**src/rtl/if_id_skid_stage.sv**
```systemverilog
// rtl/if_id_skid_stage.sv - IF/ID pipeline stage with valid/ready handshake and 2-entry skid buffer
//
// Carries a fetch bundle {pc, LANES instructions, lane mask} from fetch to decode.
// The main entry drives the outputs; the skid entry absorbs one extra bundle so that
// in_ready can come straight from a flop instead of depending on out_ready.
//
// Ports:
//   clk, reset        rising-edge clock, asynchronous active-high reset
//   flush             synchronous kill of all held bundles
//   in_valid/in_ready fetch-side handshake (in_ready registered)
//   in_pc/in_instr/in_lane_mask   incoming bundle payload (lane 0 in LSBs)
//   out_valid/out_ready           decode-side handshake
//   out_pc/out_instr/out_lane_mask held bundle payload (NOP payload when invalid)
//   stall_cycles      saturating count of cycles with out_valid & !out_ready
module if_id_skid_stage #(
    parameter int          XLEN      = 64,
    parameter int          ILEN      = 32,
    parameter int          LANES     = 1,
    parameter logic [ILEN-1:0] NOP_INSTR = 32'h00000013,
    parameter int          CNT_W     = 16
) (
    input  logic                  clk,
    input  logic                  reset,
    input  logic                  flush,
    input  logic                  in_valid,
    output logic                  in_ready,
    input  logic [XLEN-1:0]       in_pc,
    input  logic [LANES*ILEN-1:0] in_instr,
    input  logic [LANES-1:0]      in_lane_mask,
    output logic                  out_valid,
    input  logic                  out_ready,
    output logic [XLEN-1:0]       out_pc,
    output logic [LANES*ILEN-1:0] out_instr,
    output logic [LANES-1:0]      out_lane_mask,
    output logic [CNT_W-1:0]      stall_cycles
);

    localparam logic [LANES*ILEN-1:0] NOP_BUNDLE = {LANES{NOP_INSTR}};
    localparam logic [CNT_W-1:0]      CNT_MAX    = {CNT_W{1'b1}};

    logic                  main_valid;
    logic [XLEN-1:0]       main_pc;
    logic [LANES*ILEN-1:0] main_instr;
    logic [LANES-1:0]      main_mask;

    logic                  skid_valid;
    logic [XLEN-1:0]       skid_pc;
    logic [LANES*ILEN-1:0] skid_instr;
    logic [LANES-1:0]      skid_mask;

    logic [CNT_W-1:0]      stall_q;

    logic accept;
    logic consume;

    // in_ready is the registered complement of skid_valid, so no input or
    // out_ready can reach it combinationally.
    assign in_ready = ~skid_valid;
    assign accept   = in_valid & in_ready;
    assign consume  = main_valid & out_ready;

    assign out_valid     = main_valid;
    assign out_pc        = main_pc;
    assign out_instr     = main_instr;
    assign out_lane_mask = main_mask;
    assign stall_cycles  = stall_q;

    always_ff @(posedge clk or posedge reset) begin
        if (reset) begin
            main_valid <= 1'b0;
            main_pc    <= '0;
            main_instr <= NOP_BUNDLE;
            main_mask  <= '0;
            skid_valid <= 1'b0;
            skid_pc    <= '0;
            skid_instr <= NOP_BUNDLE;
            skid_mask  <= '0;
        end else if (flush) begin
            // Accepts in this cycle are dropped; a consume is still taken by decode.
            main_valid <= 1'b0;
            main_pc    <= '0;
            main_instr <= NOP_BUNDLE;
            main_mask  <= '0;
            skid_valid <= 1'b0;
            skid_pc    <= '0;
            skid_instr <= NOP_BUNDLE;
            skid_mask  <= '0;
        end else if (!main_valid) begin
            // EMPTY: a new bundle goes straight to main.
            if (accept) begin
                main_valid <= 1'b1;
                main_pc    <= in_pc;
                main_instr <= in_instr;
                main_mask  <= in_lane_mask;
            end
        end else if (!skid_valid) begin
            // ONE
            if (consume) begin
                if (accept) begin
                    main_pc    <= in_pc;
                    main_instr <= in_instr;
                    main_mask  <= in_lane_mask;
                end else begin
                    main_valid <= 1'b0;
                    main_pc    <= '0;
                    main_instr <= NOP_BUNDLE;
                    main_mask  <= '0;
                end
            end else if (accept) begin
                skid_valid <= 1'b1;
                skid_pc    <= in_pc;
                skid_instr <= in_instr;
                skid_mask  <= in_lane_mask;
            end
        end else begin
            // FULL: in_ready is low, so only a consume can move things.
            if (consume) begin
                main_pc    <= skid_pc;
                main_instr <= skid_instr;
                main_mask  <= skid_mask;
                skid_valid <= 1'b0;
                skid_pc    <= '0;
                skid_instr <= NOP_BUNDLE;
                skid_mask  <= '0;
            end
        end
    end

    // Stall counter is independent of flush; only reset clears it.
    always_ff @(posedge clk or posedge reset) begin
        if (reset) begin
            stall_q <= '0;
        end else if (main_valid && !out_ready && (stall_q != CNT_MAX)) begin
            stall_q <= stall_q + 1'b1;
        end
    end

endmodule

```
**config.mk**
```make
export PLATFORM = asap7
export DESIGN_NAME = if_id_skid_stage
export DESIGN_NICKNAME = d
export VERILOG_FILES = /design/src/rtl/if_id_skid_stage.sv
export SDC_FILE = /design/constraint.sdc
export NUM_CORES = 1
export LEC_CHECK = 0
export ABC_AREA = 1
export BUFFER_PORTS_ARGS = -buffer_cell BUFx2_ASAP7_75t_R
export CELL_PAD_IN_SITES_DETAIL_PLACEMENT = 1
export CELL_PAD_IN_SITES_GLOBAL_PLACEMENT = 1
export CORE_MARGIN = 0.5
export CORE_UTILIZATION = 45
export CORNER = BC
export DETAILED_ROUTE_END_ITERATION = 10
export GPL_TIMING_DRIVEN = 0
export PLACE_DENSITY_LB_ADDON = 0.08
export SETUP_SLACK_MARGIN = 40.0
export SLEW_MARGIN = 20
export SYNTH_ARGS = -nofsm -noshare
export SYNTH_HDL_FRONTEND = slang
export SYNTH_SLANG_ARGS = --single-unit
```
**constraint.sdc**
```tcl
# times in ps, capacitances in fF
create_clock -name clk -period 1400 [get_ports clk]
set_input_delay 280 -clock clk [delete_from_list [all_inputs] [get_ports clk]]
set_output_delay 280 -clock clk [all_outputs]
set_load 2 [all_outputs]
```
==> flow_summary_export.csv <==
group,metric,value,unit
clock_network,clk_latency,73,ps
clock_network,ctsResizeCount,0,
clock_network,clockBufferDepth,3,
worst_setup_path,crit_type,"reg -> out",
logic_synthesis,syn-mean-instance-area,0.148,sq um
floorplan,coreArea,390,sq um
layout,syn_to_final_growth,21.2,%
worst_setup_path,critPathMaxFanout,4,
clock_network,clk_pin_slew,12,ps
timing,setup_ws,955,ps
logic_synthesis,synth.largest_area_cell,"DFFASRHQNx1",
floorplan,num_rows,73,
global_routing,grt_pass1_vias,11600,
floorplan,fp.dieW,20.8,um
logic_synthesis,synth-async-reset-ratio,100,%
timing,min_period,445,ps
worst_hold_path,min_path_cells,1,
power,p_leak,107,nW
placed_design,numPlacedInstances,1771,
detailed_routing,wl,3740,um
clock_network,ctsRootBufferMaster,"BUFx4",
detailed_routing,drc_errors,0,
power,vdd_drop_max,0.952,mV
clock_network,cts_setup_buffers,0,
logic_synthesis,synth_cell_types,28,
timing,worst_pin_slew,79.8,ps
timing,finClkSkew,4.17,ps
placed_design,gp_congestion,0.543,
layout,drive_gt1_share,28.0,%
worst_setup_path,crit_slowest_cell,"DFFASRHQNx1",
floorplan,fp.dieH,20.8,um
global_routing,gr-usage-all-layers,10.5,%
logic_synthesis,synth_top_area_share,45.4,%
layout,nets,1755,
timing,period_share,31.8,%
logic_synthesis,synth_common_cells,"218 x INVx1, 214 x NAND2x1, 212 x DFFASRHQNx1, 196 x OAI21x1",
floorplan,die_area,434,sq um
logic_synthesis,synth_area,177,sq um
logic_synthesis,synth_area_leaders,"DFFASRHQNx1 45%, OAI21x1 13%, NAND2x1 11%",
global_routing,grt_max_degree,45,
clock_network,hold_buffers,0,
timing,maxSlewViolCount,0,
worst_hold_path,whs_endpoint,"out_instr[1]",
clock_network,cts.sinks,212,
worst_hold_path,worstHoldStart,"out_instr[1]",
floorplan,start_util,45.4,%
logic_synthesis,synth_cells,1193,
detailed_routing,drt_iter0_drc,220,
layout,layout.cells.non_filler,1815,
floorplan,ios,217,
logic_synthesis,synth_seq_cells,212,
worst_hold_path,hold_path.class,"reg -> reg",
placed_design,io_buffers,216,
timing,setup_viol,0,
worst_setup_path,worstSetupStartpoint,"stall_cycles[8]",
worst_setup_path,r2r-start,"skid_valid",
logic_synthesis,synth_top_flop_cell,"DFFASRHQNx1",
detailed_routing,viasPerCell,6.49,
worst_setup_path,endpoint_kind,"primary output",
logic_synthesis,synth_most_common_cell,"INVx1",
worst_setup_path,required,1120,ps
detailed_routing,ant_nets,0,
worst_setup_path,cp_num_buf_inv,2,
worst_setup_path,start_kind,"flip-flop",
timing,finalHoldViolations,0,
worst_setup_path,rrSetupSlack,1178,ps
global_routing,grt-ovfl-total,0,
placed_design,place_ws,949,ps
worst_setup_path,rr_endpoint,"skid_pc[47]",
status,status,"completed",
power,p_per_area,3030,nW/um^2
logic_synthesis,ys_seq_area_share,45.4,%
placed_design,dpl.hpwl,2740,um
worst_setup_path,cp_data_arrival_time,165,ps
layout,fillers,2791,
detailed_routing,wl_per_cell,2.06,um
worst_setup_path,ff2ff_path_depth,9,
timing,fin_hold_ws,39.7,ps
worst_setup_path,crit_chain,"INVx1 -> BUFx2",
timing,setup_tns,0,ps
clock_network,htreeDepth,1,
layout,num_antenna_cells,0,
clock_network,tritoncts,"done",
timing,max_freq,2.25,GHz
logic_synthesis,yosys_warnings,1,
worst_setup_path,critPathMaxStageDelay,53,ps
timing,slew_headroom,75.1,%
detailed_routing,drt_first_pass_iters,3,
clock_network,numCtsBuffers,26,
flow_run,cap_violations,0,
global_routing,grt_pass1_wl,5890,um
timing,grt_setup_unrepaired,"no",
worst_setup_path,path_delay_family,"flip-flops",
detailed_routing,vias,11800,
worst reg2reg max path: stages (launching register included):
cell         delay (ps)
DFFASRHQNx1          46
BUFx6f               19
INVx1                 8
NOR2x1               24
AOI21x1              25
NAND2x2              20
BUFx12f              22
BUFx12f              25
NAND2x2              13
OAI21x1               6
metrics by stage:
step / utilization [%] / instance area (sq um) / power, W
after detailed placement: 53.3 / 208 / 0.000453
after global placement: 52.9 / 206 / 0.000452
after CTS: 55.0 / 214 / 0.000655
after global routing: 55.0 / 214 / 0.000673
final: 55.0 / 214 / 0.000649
after floorplan: - / 186 / 0.000405
metal layers:
metal | vias to the layer above | track usage (%) | routed length [um]
M7 | - | 0 | 0
M6 | 0 | 0 | 0
M5 | 0 | 2.41 | 126
M4 | 158 | 3.16 | 296
M3 | 481 | 21.7 | 1860
M2 | 6715 | 24.2 | 1460
M1 | 4418 | - | -
registers in the layout (all words and copies together) (netlist names):
name	cells
out_instr	32
out_pc	64
stall_cycles	16
out_lane_mask	1
out_valid	1
skid_valid	1
skid_mask	1
skid_instr	32
skid_pc	64
layout make-up:
type	instances	area, sq um	area share, %
Tie cell	212	9.27	4.32
Tap cell	146	4.26	1.99
Buffer	76	8.37	3.90
Inverter	221	9.83	4.58
Clock buffer	43	6.55	3.05
Sequential cell	212	80.4	37.5
Clock inverter	1	0.0875	0.0408
Timing Repair Buffer	221	17.4	8.09
Multi-Input combinational cell	683	78.4	36.5
how the worst max path moves through the flow:
stage	to	slack, ps	cells past startpoint
2_1_floorplan	out_instr[0]	566	1
3_3_place_gp	skid_instr[4]	379	2
3_5_place_dp	skid_pc[25]	949	8
4_1_cts	stall_cycles[8]	949	2
5_1_grt	stall_cycles[8]	943	2
6_report	stall_cycles[8]	955	2
logic make-up (layout without fill, tap and decap cells):
family          count (synthesis)  in the layout  synth area share, %
compound gates                312            312                 22.1
xor+xnor                       14             14                 1.27
buf+inv                       297            562                 10.3
flops                         212            212                 45.4
other cells                     1            212               0.0247
simple gates                  357            357                 21.0
cell usage in the layout (no fill, tap or decap), types with 2 or more instances in the layout:
cell type | synthesis | final
TIEHIx1 | 1 | 212
AOI22x1 | 94 | 94
OAI21x1 | 196 | 196
BUFx8 | 0 | 31
BUFx6f | 4 | 4
BUFx12f | 11 | 11
AOI21x1 | 5 | 5
INVx1 | 218 | 217
BUFx4 | 0 | 3
BUFx3 | 25 | 25
AND2x2 | 7 | 7
NOR2x2 | 3 | 3
XOR2x2 | 14 | 14
BUFx4f | 2 | 2
DFFASRHQNx1 | 212 | 212
INVx2 | 2 | 2
BUFx2 | 34 | 258
NAND2x1 | 214 | 214
NAND2x2 | 94 | 94
AO21x1 | 9 | 9
OAI22x1 | 6 | 6
NOR2x1 | 34 | 34
BUFx16f | 0 | 5
power breakdown:
group | switching (W) | leakage, nW | total [W] | internal [W]
clock | 0.0000841 | 5.59 | 0.000201 | 0.000117
combinational | 0.000141 | 78.1 | 0.000221 | 0.0000807
sequential | 0.0000165 | 23.1 | 0.000226 | 0.000210
No activity file was read; power rests on OpenSTA's default activity.
